<file path="config.mk">
export PLATFORM = asap7
export DESIGN_NAME = tron_collision_arbiter
export DESIGN_NICKNAME = d
export VERILOG_FILES = /design/src/rtl/tron_pkg.sv /design/src/rtl/tron_rd_tag_pipe.sv /design/src/rtl/tron_collision_arbiter.sv
export SDC_FILE = /design/constraint.sdc
export NUM_CORES = 1
export LEC_CHECK = 0
export CAP_MARGIN = 15
export CORE_ASPECT_RATIO = 1.4
export CORE_MARGIN = 0.5
export CORE_UTILIZATION = 60
export CORNER = BC
export DETAILED_ROUTE_END_ITERATION = 10
export DONT_BUFFER_PORTS = 1
export GPL_ROUTABILITY_DRIVEN = 1
export PLACE_DENSITY = 0.84
export SLEW_MARGIN = 25
export SYNTH_ARGS = -nofsm -noshare
export SYNTH_HDL_FRONTEND = slang
export SYNTH_SLANG_ARGS = --single-unit
</file>
<file path="constraint.sdc">
# times in ps, capacitances in fF
create_clock -name clk -period 249 [get_ports clk]
set_clock_uncertainty 20 [all_clocks]
set_input_delay 49.8 -clock clk [delete_from_list [all_inputs] [get_ports clk]]
set_output_delay 49.8 -clock clk [all_outputs]
set_load 1 [all_outputs]
</file>
<file path="src/rtl/tron_pkg.sv">
// Shared constants and FSM encoding for the light-cycle collision arbiter.
package tron_pkg;
    localparam int TRON_X_W   = 8;
    localparam int TRON_Y_W   = 7;
    localparam int TRON_X_MAX = 159;
    localparam int TRON_Y_MAX = 119;
    localparam int PID_W      = 3;

    typedef enum logic [1:0] {
        ST_IDLE    = 2'd0,
        ST_ISSUE   = 2'd1,
        ST_DRAIN   = 2'd2,
        ST_RESOLVE = 2'd3
    } state_t;
endpackage

</file>
<file path="src/rtl/tron_rd_tag_pipe.sv">
// Delay line of {valid, player index} matching the trail BRAM read latency,
// so each returned bit can be credited to the player that requested it.
module tron_rd_tag_pipe #(
    parameter int RD_LAT = 1,
    parameter int PID_W  = 3
) (
    input  logic             clk,
    input  logic             resetn,
    input  logic             flush,
    input  logic             in_valid,
    input  logic [PID_W-1:0] in_idx,
    output logic             out_valid,
    output logic [PID_W-1:0] out_idx
);
    genvar gi;
    generate
        for (gi = 0; gi < RD_LAT; gi++) begin : g_stage
            logic             v_reg;
            logic [PID_W-1:0] idx_reg;
            logic             v_in;
            logic [PID_W-1:0] idx_in;
            if (gi == 0) begin : g_head
                assign v_in   = in_valid;
                assign idx_in = in_idx;
            end else begin : g_tail
                assign v_in   = g_stage[gi-1].v_reg;
                assign idx_in = g_stage[gi-1].idx_reg;
            end
            always_ff @(posedge clk or negedge resetn) begin
                if (!resetn) begin
                    v_reg   <= 1'b0;
                    idx_reg <= '0;
                end else begin
                    v_reg   <= v_in & ~flush;
                    idx_reg <= idx_in;
                end
            end
        end
    endgenerate

    assign out_valid = g_stage[RD_LAT-1].v_reg;
    assign out_idx   = g_stage[RD_LAT-1].idx_reg;
endmodule

</file>
<file path="src/rtl/tron_collision_arbiter.sv">
// Per-step loss detection for N players: trail hits via the shared BRAM,
// out-of-bounds moves and head-on collisions, followed by winner/draw resolution.
module tron_collision_arbiter
    import tron_pkg::*;
#(
    parameter int N_PLAYERS = 2,
    parameter int X_W       = TRON_X_W,
    parameter int Y_W       = TRON_Y_W,
    parameter int X_MAX     = TRON_X_MAX,
    parameter int Y_MAX     = TRON_Y_MAX,
    parameter int RD_LAT    = 1
) (
    input  logic                     clk,
    input  logic                     resetn,
    input  logic                     step,
    input  logic [N_PLAYERS*X_W-1:0] px,
    input  logic [N_PLAYERS*Y_W-1:0] py,
    input  logic                     round_clear,
    output logic                     mem_rd_en,
    output logic [X_W-1:0]           mem_rd_x,
    output logic [Y_W-1:0]           mem_rd_y,
    input  logic                     mem_rd_data,
    output logic [N_PLAYERS-1:0]     lost,
    output logic                     busy,
    output logic                     eval_done,
    output logic                     game_over,
    output logic [2:0]               winner_id,
    output logic                     draw,
    output logic                     step_overrun
);
    localparam int DR_W = $clog2(RD_LAT + 2);
    localparam logic [X_W-1:0] X_LIM = X_W'(X_MAX);
    localparam logic [Y_W-1:0] Y_LIM = Y_W'(Y_MAX);

    state_t                   state_reg, state_next;
    logic [N_PLAYERS*X_W-1:0] snap_x_reg;
    logic [N_PLAYERS*Y_W-1:0] snap_y_reg;
    logic [PID_W-1:0]         idx_reg;
    logic [DR_W-1:0]          drain_cnt_reg;
    logic [N_PLAYERS-1:0]     hit_reg, lost_reg;
    logic                     game_over_reg, draw_reg, overrun_reg, eval_done_reg;
    logic [PID_W-1:0]         winner_reg;
    logic                     rd_valid_q, rd_data_q;
    logic [PID_W-1:0]         rd_idx_q;
    logic                     tag_valid;
    logic [PID_W-1:0]         tag_idx;
    logic [N_PLAYERS-1:0]     oob, headon, lost_upd;
    logic [3:0]               alive_cnt;
    logic [PID_W-1:0]         survivor;

    assign busy      = (state_reg != ST_IDLE);
    assign mem_rd_en = (state_reg == ST_ISSUE);
    assign mem_rd_x  = mem_rd_en ? snap_x_reg[idx_reg*X_W +: X_W] : '0;
    assign mem_rd_y  = mem_rd_en ? snap_y_reg[idx_reg*Y_W +: Y_W] : '0;

    tron_rd_tag_pipe #(
        .RD_LAT (RD_LAT),
        .PID_W  (PID_W)
    ) u_tag_pipe (
        .clk       (clk),
        .resetn    (resetn),
        .flush     (round_clear),
        .in_valid  (mem_rd_en),
        .in_idx    (idx_reg),
        .out_valid (tag_valid),
        .out_idx   (tag_idx)
    );

    always_ff @(posedge clk or negedge resetn) begin
        if (!resetn) state_reg <= ST_IDLE;
        else         state_reg <= state_next;
    end

    // Drain runs one cycle past RD_LAT because returned data is registered before use.
    always_comb begin
        state_next = state_reg;
        case (state_reg)
            ST_IDLE:    if (step && !game_over_reg) state_next = ST_ISSUE;
            ST_ISSUE:   if (idx_reg == PID_W'(N_PLAYERS - 1)) state_next = ST_DRAIN;
            ST_DRAIN:   if (drain_cnt_reg == DR_W'(RD_LAT)) state_next = ST_RESOLVE;
            ST_RESOLVE: state_next = ST_IDLE;
            default:    state_next = ST_IDLE;
        endcase
        if (round_clear) state_next = ST_IDLE;
    end

    always_comb begin
        oob       = '0;
        headon    = '0;
        alive_cnt = '0;
        survivor  = '0;
        for (int i = 0; i < N_PLAYERS; i++) begin
            oob[i] = (snap_x_reg[i*X_W +: X_W] > X_LIM) || (snap_y_reg[i*Y_W +: Y_W] > Y_LIM);
            for (int j = 0; j < N_PLAYERS; j++) begin
                if (j != i && !lost_reg[j] &&
                    snap_x_reg[i*X_W +: X_W] == snap_x_reg[j*X_W +: X_W] &&
                    snap_y_reg[i*Y_W +: Y_W] == snap_y_reg[j*Y_W +: Y_W])
                    headon[i] = 1'b1;
            end
        end
        lost_upd = lost_reg | hit_reg | oob | headon;
        for (int i = 0; i < N_PLAYERS; i++) begin
            if (!lost_upd[i]) begin
                alive_cnt = alive_cnt + 4'd1;
                survivor  = PID_W'(i);
            end
        end
    end

    always_ff @(posedge clk or negedge resetn) begin
        if (!resetn) begin
            snap_x_reg    <= '0;
            snap_y_reg    <= '0;
            idx_reg       <= '0;
            drain_cnt_reg <= '0;
            hit_reg       <= '0;
            lost_reg      <= '0;
            game_over_reg <= 1'b0;
            draw_reg      <= 1'b0;
            winner_reg    <= '0;
            overrun_reg   <= 1'b0;
            eval_done_reg <= 1'b0;
            rd_valid_q    <= 1'b0;
            rd_data_q     <= 1'b0;
            rd_idx_q      <= '0;
        end else begin
            eval_done_reg <= 1'b0;
            rd_valid_q    <= tag_valid & ~round_clear;
            rd_data_q     <= mem_rd_data;
            rd_idx_q      <= tag_idx;
            if (state_reg == ST_ISSUE) begin
                idx_reg       <= idx_reg + PID_W'(1);
                drain_cnt_reg <= '0;
            end
            if (state_reg == ST_DRAIN) drain_cnt_reg <= drain_cnt_reg + DR_W'(1);
            for (int i = 0; i < N_PLAYERS; i++) begin
                if (rd_valid_q && rd_data_q && rd_idx_q == PID_W'(i)) hit_reg[i] <= 1'b1;
            end
            if (state_reg == ST_IDLE && state_next == ST_ISSUE) begin
                snap_x_reg <= px;
                snap_y_reg <= py;
                idx_reg    <= '0;
                hit_reg    <= '0;
            end
            if (round_clear) begin
                lost_reg      <= '0;
                game_over_reg <= 1'b0;
                draw_reg      <= 1'b0;
                winner_reg    <= '0;
                overrun_reg   <= 1'b0;
            end else begin
                if (step && busy) overrun_reg <= 1'b1;
                if (state_reg == ST_RESOLVE) begin
                    lost_reg      <= lost_upd;
                    game_over_reg <= (alive_cnt <= 4'd1);
                    draw_reg      <= (alive_cnt == 4'd0);
                    winner_reg    <= (alive_cnt == 4'd1) ? survivor : '0;
                    eval_done_reg <= 1'b1;
                end
            end
        end
    end

    assign lost         = lost_reg;
    assign game_over    = game_over_reg;
    assign draw         = draw_reg;
    assign winner_id    = winner_reg;
    assign step_overrun = overrun_reg;
    assign eval_done    = eval_done_reg;
endmodule
</file>
Word-level counts from Yosys, hierarchy flattened
Index checks and enable logic that the tools add are counted.
{ "totals": {"latch_bits": 0, "reg_bits": 57, "ramBits": 0, "rom_bits": 0, "memories": 0} }
{ "op_classes": {"div": 0, "addsub": 3, "bitwise_logic": 6, "n_eq_ne": 12, "reduce_logical": 25, "order_cmp": 5, "multipliers": 1, "shift": 2, "mux": 32} }
{ "ops": {"columns": ["cell", "n"], "rows": [
  ["$mux 2", 9],
  ["$eq 8x8->1", 2],
  ["$gt 8x8->1 const B", 2],
  ["$shiftx 16x7->8", 1],
  ["$mux 3", 5],
  ["$eq 7x7->1", 2],
  ["$gt 7x7->1 const B", 2],
  ["$mux 1", 14],
  ["$reduce_bool 2->1", 7],
  ["$shiftx 14x7->7", 1],
  ["$logic_and 1x1->1", 10],
  ["$mux 8", 1],
  ["$pmux 2 s4", 1],
  ["$mux 7", 1],
  ["$eq 2x1->1 const B", 3],
  ["$eq 3x1->1 const B", 2],
  ["$mul 3x3->6 const B", 1],
  ["$or 2x2->2", 3],
  ["$add 4x1->4 const B", 1],
  ["$eq 2x2->1 const B", 2],
  ["$eq 4x1->1 const B", 1],
  ["$le 4x1->1 const B", 1],
  ["$logic_not 4->1", 1],
  ["$mux 4", 1],
  ["8 further kinds", 12]
]} }

Logic depth before layout (Yosys ltp)
Gate-level depths: netlist of run 1.
{ "logic_depth": {"depth_word": 12, "depth_mapped": 8, "mapped_depth_nobuf": 6} }

Cells and area by module
Synthesis of run 1 repeated with hierarchy kept, for this count alone.
{ "hier_totals": {"hier_cells": 282, "hier_area_um2": 41.422} }
{ "modules_own_cells": {"columns": ["module", "instances", "area_each_um2", "seq_area_each_um2", "cells_per_inst"], "rows": [
  ["tron_collision_arbiter", 1, 39.483, 19.333, 271],
  ["tron_rd_tag_pipe", 1, 1.939, 1.516, 11]
]} }

Worst setup path before layout of run 1
No wires, ideal clock.
{ "synth_path": {"path_kind": "reg2out", "start": "register state_reg[0]", "end": "output port mem_rd_x[3]", "path_slack_ps": 23.3, "t_required_ps": 179.2, "stages_incl_launch_ff": 8, "path_buffers": 2, "t_arrival_ps": 155.9, "cell_sequence": "DFFASRHQNx1 -> BUFx3 -> INVx3 -> NAND2x1 -> INVx2 -> AND3x1 -> BUFx3 -> OA211x2"} }
{ "synth_between": {"elab_chain_len": 2} }
{ "synth_lines": {"columns": ["element", "line", "text"], "rows": [
  ["from (decl)", "tron_collision_arbiter.sv:35", "state_t state_reg, state_next;"],
  ["from (signal assigned)", "tron_collision_arbiter.sv:71", "else state_reg <= state_next;"],
  ["$eq 2x1->1", "tron_collision_arbiter.sv:52", "assign mem_rd_en = (state_reg == ST_ISSUE);"],
  ["via mem_rd_en", "tron_collision_arbiter.sv:19", "output logic mem_rd_en,"],
  ["$mux 8", "tron_collision_arbiter.sv:53", "assign mem_rd_x = mem_rd_en ? snap_x_reg[idx_reg*X_W +: X_W] : '0;"],
  ["to (decl)", "tron_collision_arbiter.sv:20", "output logic [X_W-1:0] mem_rd_x,"]
]} }
The timed path passes the listed nets, and every way through them passes these cells.

Worst setup path after layout of run 1
{ "layout_path": {"start": "register state_reg[0]", "end": "output port mem_rd_y[1]"} }
{ "layout_between": {"elab_chain_len": 2} }
{ "layout_lines": {"columns": ["element", "line", "text"], "rows": [
  ["$eq 2x1->1", "tron_collision_arbiter.sv:52", null],
  ["via mem_rd_en", "tron_collision_arbiter.sv:19", null],
  ["$mux 7", "tron_collision_arbiter.sv:54", "assign mem_rd_y = mem_rd_en ? snap_y_reg[idx_reg*Y_W +: Y_W] : '0;"],
  ["to (decl)", "tron_collision_arbiter.sv:21", "output logic [Y_W-1:0] mem_rd_y,"]
]} }
The timed path passes the listed nets, and every way through them passes these cells.

==> qor.yml, run 1 <==
chipHeight_um: 10.8
worst_ep_required_time_ps: 179
layout-drive-gt1-share_pct: 40.3
period_needed_ps: 255
number_of_endpoints_failing_setup_at_the_final_stage: 15
drt_iter0_drc: 65
final.hold.worst_slack_ps: 3.54
dr_wl_m3_um: 434
fp-row-count: 36
numPortBuffers: 0
ys_async_sr_fraction_pct: 100
grt_first_pass_wirelength_um: 1270
avgRoutedWirePerCell_um: 1.64
design.portCount: 61
detailroute.wirelength.m4_um: 90
via_count: 2964
placed_area_um2: 45.1
synth-seq-cells: 55
cts_made_buffers: 5
crit_path_setup_slack_layout_ps: -6.02
sink_count_of_the_clock_tree: 55
grt_remaining_overflow: 0
drtPass1Iterations: 4
final.period_utilization_pct: 102
dr_drc_count: 0
status: "finished, violations left"
placement.setup.worst_slack_ps: 16.5
timing.critical_path.arrival_ps: 185
critPathKind: "register to output port"
timing_worst_slew_pin_value_ps: 174
timing_hold_violations_final: 0
wl_m2_um: 240
ctsLongestPathBuffers: 2
total_power_mw: 1.43
timing_max_transition_violations_final: 0
areaGrowthSynthToFinish_pct: 24.0
antenna_left: 0
netlist_instances: 279
tritoncts: "built"
slew_headroom_pct: 45.5
setup.worst_path.end_class: "output port"
fin_setup_tns_ps: -47.4
synth_ff_type: "DFFASRHQNx1_ASAP7_75t_R"
n_antenna_cell: 0
floorplan.die_area_um2: 87.0
drv_cap: 0
beginning_of_the_worst_hold_path: "round_clear"
setup.reg_to_reg.worst_slack_ps: 0.8
place_hpwl_um: 523
power_density_mw_per_mm2: 27800
gp_congestion: 0.561
stdcell_area_um2: 51.5
synth_cell_types: 33
worst_skew_pair.late_latency_ps: 44
largest_register_ffs: 16
routed_wirelength_um: 783
worst_hold_path_type: "primary input to register"
maxClockFrequency_mhz: 3920
syn_avg_cell_area_um2: 0.149
ys_top_cells_by_area: "DFFASRHQNx1_ASAP7_75t_R (50%), XOR2x2_ASAP7_75t_R (5.4%), AO21x1_ASAP7_75t_R (5.1%)"
grt_util_all_layers_pct: 11.3
share_of_the_synthesized_area_in_the_top_cell_type_pct: 50.3
violations: "negative setup slack"
crit_path_start: "state_reg[0]$_DFF_PN0_"
ys_seq_area_share_pct: 50.3
initial_utilization_pct: 61.3
grt_setup_unrepaired: "yes"
synthesis.yosys.warnings: 1
worst_r2r_startpoint: "state_reg[1]$_DFF_PN0_"
register_clock_pin_slew_on_the_reported_worst_setup_and_hold_paths_ps: 36
layout.nets: 438
vias_in_the_first_global_route: 2882
routed_via_count_divided_by_cell_count: 6.23
die_width_um: 8.03
syn_area_um2: 41.5
timing.critical_path.from_type: "register"
ctsHtreeMaxLevel: 2
max-vdd-ir-drop_mv: 6.27
cp_max_fo: 8
core_region_area_um2: 67.7
grt_start_max_net_pins: 56
static_leak_nw: 25.5
clockRootBuffer: "BUFx2_ASAP7_75t_R"
synth.largest_area_cell: "DFFASRHQNx1_ASAP7_75t_R"
## power by group
part / internal (mW) / switching (mW)
clock network: 0.0755 / 0.101
logic: 0.392 / 0.279
registers: 0.453 / 0.129
## synthesized netlist by cell type (all sizes together) (2+ instances only)
master / n
DFFASRHQN: 55
OAI21: 2
XOR2: 15
AO21: 35
OR3: 6
BUF: 16
OR4: 7
NAND2: 21
NOR2: 16
OR2: 4
AO32: 4
OA21: 6
OA211: 16
AND4: 3
AND5: 2
AND2: 19
AND3: 5
XNOR2: 2
INV: 39
## critical path, stage by stage (launching register included)
cell	delay, ps
DFFASRHQNx1_ASAP7_75t_R	54
INVx3_ASAP7_75t_R	10
NAND2x2_ASAP7_75t_R	12
INVx3_ASAP7_75t_R	9
AND3x4_ASAP7_75t_R	25
OA211x2_ASAP7_75t_R	29
## final timing paths
kind | cells after the start | to
worst max-delay path | 5 | mem_rd_y[1]
worst min-delay path | 3 | lost[0]$_DFFE_PN0P_
worst max register to register | 9 | snap_x_reg[7]$_DFFE_PN0P_
worst min register to register | 1 | rd_idx_q[2]$_DFF_PN0_
max in group asynchronous | 1 | snap_y_reg[2]$_DFFE_PN0P_
min in group asynchronous | 1 | snap_x_reg[4]$_DFFE_PN0P_
## cell type report
type | count | area (um2)
flip-flops and latches | 55 | 20.8
multi-input cells | 168 | 17.4
fillers | 342 | 16.3
repair buffers | 77 | 5.96
tie cells | 57 | 2.49
well taps | 72 | 2.10
inverters | 39 | 1.81
clock buffers | 7 | 0.773
clock inverters | 1 | 0.0729
## kinds of logic (layout without fill, tap and decap cells)
family	count (synthesis)	after routing	synth area share (%)
AO/OA/AOI/OAI	66	66	16.4
AND/OR/NAND/NOR	84	85	18.3
flip-flops	55	55	50.3
buffers and inverters	55	124	8.26
XOR/XNOR	17	17	6.61
other	2	57	0.211
## repair_timing
| item | CTS | global route |
|---|---|---|
| cloned | 1 | 0 |
| setup buffers | 3 | 2 |
| endpoints found under the hold margin | 93 | 0 |
| hold buffers | 65 | 0 |
| setup endpoints to repair | 15 | 19 |
| pin swaps | 1 | 2 |
| resized for setup | 4 | 2 |
## through the flow
step | instances | utilization (%)
3_3_place_gp | 397 | 66.6
2_1_floorplan | 334 | -
3_5_place_dp | 397 | 66.6
4_1_cts | 474 | 75.6
6_report | 476 | 76.0
5_1_grt | 476 | 76.0
## layer usage
metal | share of wire (%) | global-route usage (%) | vias up
M1 | - | - | 1104
M2 | 31 | 23.8 | 1594
M3 | 55 | 25.6 | 231
M4 | 11 | 3.13 | 35
M5 | 2.2 | 2.58 | 0
M6 | 0 | 0 | 0
M7 | 0 | 0 | -
## layout by cell type (no fill, tap or decap)
cell                     synthesis  routed
OR4x1_ASAP7_75t_R                7       7
AND5x1_ASAP7_75t_R               2       2
TIEHIx1_ASAP7_75t_R              1      55
XOR2x1_ASAP7_75t_R               1       1
INVx3_ASAP7_75t_R                1       3
BUFx12_ASAP7_75t_R               0       1
BUFx10_ASAP7_75t_R               0       1
AND3x4_ASAP7_75t_R               0       1
BUFx8_ASAP7_75t_R                0       1
BUFx3_ASAP7_75t_R                4      10
AO32x1_ASAP7_75t_R               4       4
AO22x1_ASAP7_75t_R               1       1
OR3x1_ASAP7_75t_R                6       6
BUFx2_ASAP7_75t_R                8      70
XOR2x2_ASAP7_75t_R              14      14
AO221x1_ASAP7_75t_R              1       1
OAI21x1_ASAP7_75t_R              2       2
INVx1_ASAP7_75t_R               36      36
AND2x2_ASAP7_75t_R              19      19
AOI21x1_ASAP7_75t_R              1       1
BUFx6f_ASAP7_75t_R               3       1
OR2x2_ASAP7_75t_R                4       4
INVx4_ASAP7_75t_R                1       1
AND4x1_ASAP7_75t_R               3       3
OA211x2_ASAP7_75t_R             16      16
AO21x2_ASAP7_75t_R              11      11
NOR2x1_ASAP7_75t_R              16      16
DFFASRHQNx1_ASAP7_75t_R         55      55
AO21x1_ASAP7_75t_R              24      24
NAND2x2_ASAP7_75t_R              0       1
AND3x2_ASAP7_75t_R               0       1
OR5x1_ASAP7_75t_R                1       1
XNOR2x2_ASAP7_75t_R              2       2
TIELOx1_ASAP7_75t_R              1       2
AND3x1_ASAP7_75t_R               5       4
NAND2x1_ASAP7_75t_R             21      20
OA21x2_ASAP7_75t_R               6       6
No activity file was read; power rests on OpenSTA's default activity.
==> run 2: changes to the inputs <==
--- a/config.mk
+++ b/config.mk
@@ -13,7 +13,7 @@
 export DETAILED_ROUTE_END_ITERATION = 10
 export DONT_BUFFER_PORTS = 1
 export GPL_ROUTABILITY_DRIVEN = 1
-export PLACE_DENSITY = 0.84
+export PLACE_DENSITY = 0.88
 export SLEW_MARGIN = 25
 export SYNTH_ARGS = -nofsm -noshare
 export SYNTH_HDL_FRONTEND = slang
==> run 2 against run 1 <==
The flow still finishes with violations (negative setup slack). Combinational power increased by 0.6%. Count of clock-buffer cells in the layout increased by 1. Critical path depth unchanged. Sequential share of layout area increased by 0.10 points. Maximum frequency increased by 1.1%. Clock power decreased by 7%. Power decreased by 0.63%. Worst hold slack improved by 0.75 ps. Highest routed layer unchanged.
==> qor.yml, run 2 (same netlist as run 1, synthesis figures left out) <==
chipHeight_um: 10.8
final.period_utilization_pct: 101
layout.nets: 437
grt_remaining_overflow: 0
ctsHtreeMaxLevel: 2
fin_setup_tns_ps: -18.9
critical_path_buf_inv_count: 2
core_region_area_um2: 67.7
static_leak_nw: 25.3
postLayoutCoreUtil_pct: 75.8
cpLargestDelayFamily: "flip-flops"
drv_cap: 0
grt_first_pass_wirelength_um: 1360
sink_count_of_the_clock_tree: 55
initial_utilization_pct: 61.3
area.sequential_um2: 20.8
fp-row-count: 36
status: "finished, violations left"
placement.setup.worst_slack_ps: 14.9
routed_wirelength_um: 848
layout-drive-gt1-share_pct: 40.2
worst_hold_path_type: "primary input to register"
slowest_delay_ps: 53
worst_r2r_startpoint: "state_reg[1]$_DFF_PN0_"
routed_via_count_divided_by_cell_count: 6.53
slew_headroom_pct: 44.2
worst_skew_pair.late_latency_ps: 42
via_count: 3102
cp_cell_sequence: "INVx3 -> NAND2x2 -> INVx3 -> AND3x4 -> OA211x2"
timing_hold_violations_final: 0
gr-max-usage-layer: "M3"
numPortBuffers: 0
grt_start_max_net_pins: 56
layout.cells.most_common_list: "BUFx2_ASAP7_75t_R (72), DFFASRHQNx1_ASAP7_75t_R (55), TIEHIx1_ASAP7_75t_R (55), INVx1_ASAP7_75t_R (36), AO21x1_ASAP7_75t_R (24)"
period_needed_ps: 252
worst_path_most_repeated_cell: "INVx3_ASAP7_75t_R"
grt_setup_unrepaired: "yes"
clockRootBuffer: "BUFx2_ASAP7_75t_R"
stdcell_area_um2: 51.3
timing.critical_path.slowest_stage_cell: "DFFASRHQNx1_ASAP7_75t_R"
crit_path_start: "state_reg[0]$_DFF_PN0_"
worst_ep_required_time_ps: 179
vias_in_the_first_global_route: 2995
floorplan.die_area_um2: 87.0
global_route.usage.m4_pct: 3.09
place_hpwl_um: 540
layoutNonFillerInstCount: 475
multi_input_area_um2: 17.4
placed_area_um2: 45.0
setup.worst_path.end_class: "output port"
dr_drc_count: 0
crit_path_setup_slack_layout_ps: -3.20
tritoncts: "built"
avgRoutedWirePerCell_um: 1.79
beginning_of_the_worst_hold_path: "round_clear"
timing_worst_slew_pin_value_ps: 179
cp_max_fo: 8
grt_util_all_layers_pct: 12.1
total_power_mw: 1.42
number_of_endpoints_failing_setup_at_the_final_stage: 8
register_clock_pin_slew_on_the_reported_worst_setup_and_hold_paths_ps: 33
gp_congestion: 0.563
critPathKind: "register to output port"
grt_util_m3_pct: 27.0
grt_util_m2_pct: 25.3
design.portCount: 61
place_inst: 396
violations: "negative setup slack"
n_antenna_cell: 0
timing.critical_path.arrival_ps: 182
antenna_left: 0
largest_register_ffs: 16
ctsLongestPathBuffers: 2
fillCellCount: 287
cts_made_buffers: 5
timing.critical_path.from_type: "register"
maxClockFrequency_mhz: 3970
timing_max_transition_violations_final: 0
drtPass1Iterations: 3
layout.cells.most_common: "BUFx2_ASAP7_75t_R"
die_width_um: 8.03
drt_iter0_drc: 80
areaGrowthSynthToFinish_pct: 23.7
max-vdd-ir-drop_mv: 7.85
power_density_mw_per_mm2: 27700
final.hold.worst_slack_ps: 4.29
-- run 2: cell count changes in the layout (fill, tap and decap cells not counted), sizes merged --
cell | previous run | this run
INV | 40 | 39
-- run 2: final timing paths --
path / end / slack, ps / cells after the start
worst min register to register: rd_idx_q[0]$_DFF_PN0_ / 11 / 1
min in group asynchronous: snap_y_reg[12]$_DFFE_PN0P_ / 18 / 1
worst max-delay path: mem_rd_y[3] / -3 / 5
worst max register to register: snap_x_reg[2]$_DFFE_PN0P_ / 0.6 / 7
max in group asynchronous: snap_x_reg[0]$_DFFE_PN0P_ / 154 / 1
worst min-delay path: lost[0]$_DFFE_PN0P_ / 4 / 3
-- run 2: worst reg2reg max path: stages, from the launching register on --
cell and delay (ps):
DFFASRHQNx1_ASAP7_75t_R 53, BUFx3_ASAP7_75t_R 18, BUFx4f_ASAP7_75t_R 18, AND2x2_ASAP7_75t_R 17
AO32x1_ASAP7_75t_R 22, AND4x1_ASAP7_75t_R 30, BUFx10_ASAP7_75t_R 23, AO21x2_ASAP7_75t_R 34
-- run 2: per-layer routing --
| layer | part of all wire (%) | wire length, um | vias to the layer above |
|---|---|---|---|
| M1 | - | - | 1102 |
| M2 | 28 | 241 | 1661 |
| M3 | 55 | 470 | 295 |
| M4 | 13 | 110 | 44 |
| M5 | 2.9 | 25 | 0 |
| M6 | 0 | 0 | 0 |
| M7 | 0 | 0 | - |
-- run 2: cell type report --
class	instances	share of cell area, %
Clock buffer	8	1.45
Inverter	39	3.52
Multi-Input combinational cell	168	33.9
Sequential cell	55	40.6
Tap cell	72	4.09
Tie cell	57	4.86
Timing Repair Buffer	76	11.6
-- run 2: what timing repair did --
item / 4_1_cts / 5_1_grt
setup endpoints to repair: 15 / 24
hold buffers: 65 / 0
hold endpoints to repair: 92 / 0
gates resized for setup: 4 / 4
setup buffers: 3 / 1
pin swaps: 1 / 1
gates cloned: 1 / 1
-- run 2: power breakdown --
part           internal [mW]  switching [mW]  total, mW  leakage [nW]
combinational          0.387           0.287      0.674          18.7
sequential             0.453           0.129      0.583          6.09
clock                 0.0650          0.0976      0.163         0.533
total                  0.905           0.514       1.42          25.3
==> run 3: changes to the inputs <==
--- a/config.mk
+++ b/config.mk
@@ -8,12 +8,13 @@
 export CAP_MARGIN = 15
 export CORE_ASPECT_RATIO = 1.4
 export CORE_MARGIN = 0.5
-export CORE_UTILIZATION = 60
+export CORE_UTILIZATION = 57
 export CORNER = BC
 export DETAILED_ROUTE_END_ITERATION = 10
 export DONT_BUFFER_PORTS = 1
 export GPL_ROUTABILITY_DRIVEN = 1
 export PLACE_DENSITY = 0.88
+export SETUP_SLACK_MARGIN = 20.0
 export SLEW_MARGIN = 25
 export SYNTH_ARGS = -nofsm -noshare
 export SYNTH_HDL_FRONTEND = slang
==> constraint.sdc (replaced) <==
# times in ps, capacitances in fF
create_clock -name clk -period 230 [get_ports clk]
set_clock_uncertainty 20 [all_clocks]
set_input_delay 46 -clock clk [delete_from_list [all_inputs] [get_ports clk]]
set_output_delay 46 -clock clk [all_outputs]
set_load 1 [all_outputs]
==> run 3 against run 2 <==
The flow still finishes with violations (negative setup slack). Wire length rose by 24%. Die area rose by 4.7%. Power rose by 18%. Design area rose by 9.3%. Critical path type unchanged.
==> qor.yml, run 3 (same netlist as run 1, synthesis figures left out) <==
grt_remaining_overflow: 0
vias_in_the_first_global_route: 3078
slew_headroom_pct: 38.8
period_needed_ps: 261
dr_drc_count: 0
cp_max_fo: 8
timing_max_transition_violations_final: 0
stdcell_area_um2: 56.1
layout.cells.most_common: "BUFx2_ASAP7_75t_R"
fp-row-count: 37
power_density_mw_per_mm2: 29800
sink_count_of_the_clock_tree: 55
gp_congestion: 0.555
final.period_utilization_pct: 113
n_antenna_cell: 0
crit_path_setup_slack_layout_ps: -30.9
design.portCount: 61
areaGrowthSynthToFinish_pct: 35.2
place_hpwl_um: 566
initial_utilization_pct: 58.3
avgRoutedWirePerCell_um: 2.02
antenna_left: 0
timing.critical_path.arrival_ps: 195
drtPass1Iterations: 4
worst_skew_pair.late_latency_ps: 46
static_leak_nw: 30.0
routed_wirelength_um: 1050
drv_cap: 0
critPathKind: "register to output port"
max-vdd-ir-drop_mv: 9.05
timing.critical_path.from_type: "register"
clockRootBuffer: "BUFx2_ASAP7_75t_R"
status: "finished, violations left"
total_power_mw: 1.67
layout.nets: 480
r2r_cells: 9
register_clock_pin_slew_on_the_reported_worst_setup_and_hold_paths_ps: 39
timing.critical_path.slowest_stage_cell: "DFFASRHQNx1_ASAP7_75t_R"
routed_via_count_divided_by_cell_count: 6.61
via_count: 3436
timing_worst_slew_pin_value_ps: 196
ctsLongestPathBuffers: 2
timing_hold_violations_final: 0
grt_util_all_layers_pct: 13.4
numPortBuffers: 0
tritoncts: "built"
maxClockFrequency_mhz: 3830
cts_made_buffers: 5
drt_iter0_drc: 50
number_of_endpoints_failing_setup_at_the_final_stage: 45
postLayoutCoreUtil_pct: 78.8
die_width_um: 8.21
slowest_delay_ps: 53
grt_setup_unrepaired: "yes"
worst_ep_required_time_ps: 164
layout-drive-gt1-share_pct: 46.6
violations: "negative setup slack"
min_path_cells: 3
fin_setup_tns_ps: -739
setup.worst_path.end_class: "output port"
place_inst: 405
fillCellCount: 263
layout.cells.most_common_list: "BUFx2_ASAP7_75t_R (86), DFFASRHQNx1_ASAP7_75t_R (55), TIEHIx1_ASAP7_75t_R (55), INVx1_ASAP7_75t_R (36), AO21x1_ASAP7_75t_R (24)"
largest_register_ffs: 16
core_region_area_um2: 71.2
layoutNonFillerInstCount: 520
placed_area_um2: 45.9
cp_cell_sequence: "BUFx6f -> NAND2x2 -> INVx3 -> AND3x4 -> OA211x2"
grt_first_pass_wirelength_um: 1490
chipHeight_um: 11.1
ctsHtreeMaxLevel: 2
grt_start_max_net_pins: 56
worst_hold_path_type: "primary input to register"
floorplan.die_area_um2: 91.1
==> run 3: cell types whose count changed in the layout (fill, tap and decap cells not counted), moves of 2 or more <==
cell and change:
BUFx3_ASAP7_75t_R +16, BUFx6f_ASAP7_75t_R +10, NAND2x1_ASAP7_75t_R -2, NAND2x2_ASAP7_75t_R +2, BUFx12f_ASAP7_75t_R +4, BUFx2_ASAP7_75t_R +14
INVx5_ASAP7_75t_R +3, BUFx4f_ASAP7_75t_R -2
==> run 3: critical path: cells and delay by family, from the launching register on <==
family | cells | cell delay, ps
simple gates | 2 | 34
compound gates | 1 | 30
flops | 1 | 53
buf+inv | 2 | 27
==> run 3: power by group <==
| part | total [mW] | switching, mW | internal [mW] |
|---|---|---|---|
| registers | 0.610 | 0.120 | 0.491 |
| logic | 0.896 | 0.382 | 0.513 |
| clock network | 0.167 | 0.125 | 0.0419 |
| total | 1.67 | 0.627 | 1.05 |
==> run 3: path summary, 6_finish.rpt <==
check / start / end / slack (ps)
max: state_reg[1]$_DFF_PN0_ / mem_rd_y[2] / -31
min: px[10] / snap_x_reg[10]$_DFFE_PN0P_ / 1
max reg2reg: state_reg[1]$_DFF_PN0_ / snap_y_reg[9]$_DFFE_PN0P_ / -16
min reg2reg: u_tag_pipe.out_idx[2]$_DFF_PN0_ / rd_idx_q[2]$_DFF_PN0_ / 12
max in group asynchronous: resetn / game_over$_DFFE_PN0P_ / 136
min in group asynchronous: resetn / snap_x_reg[2]$_DFFE_PN0P_ / 4
==> run 3: area by class of cell <==
class,count,area (um2),share of cell area [%]
Clock buffer,5,0.365,0.650
Clock inverter,3,0.292,0.520
Inverter,39,1.84,3.28
Multi-Input combinational cell,168,17.5,31.2
Sequential cell,55,20.8,37.2
Tap cell,74,2.16,3.85
Tie cell,57,2.49,4.45
Timing Repair Buffer,119,10.6,18.8
==> run 3: timing repair <==
action / CTS / global route
setup buffers: 12 / 6
pin swaps: 10 / 13
hold endpoints to repair: 97 / 14
hold buffers: 67 / 14
cloned: 7 / 1
resized for setup: 34 / 1
setup endpoints to repair: 45 / 52
==> run 3: per-layer routing <==
metal	up-vias	global-route usage, %	routed length (um)	part of all wire (%)
M1	1187	-	-	-
M2	1852	27.2	283	27
M3	343	30.7	603	57
M4	54	3.58	128	12
M5	0	3.87	34	3.2
M6	0	0	0	0
M7	-	0	0	0
==> run 3: through the flow <==
stage	hold slack (ps)	setup WS, ps
finish	1.33	-30.9
global route	-0.307	-36.6
CTS	0.383	-29.6
detailed placement	9.95	14.7
global placement	10.3	17.6
floorplan	9.10	19.1
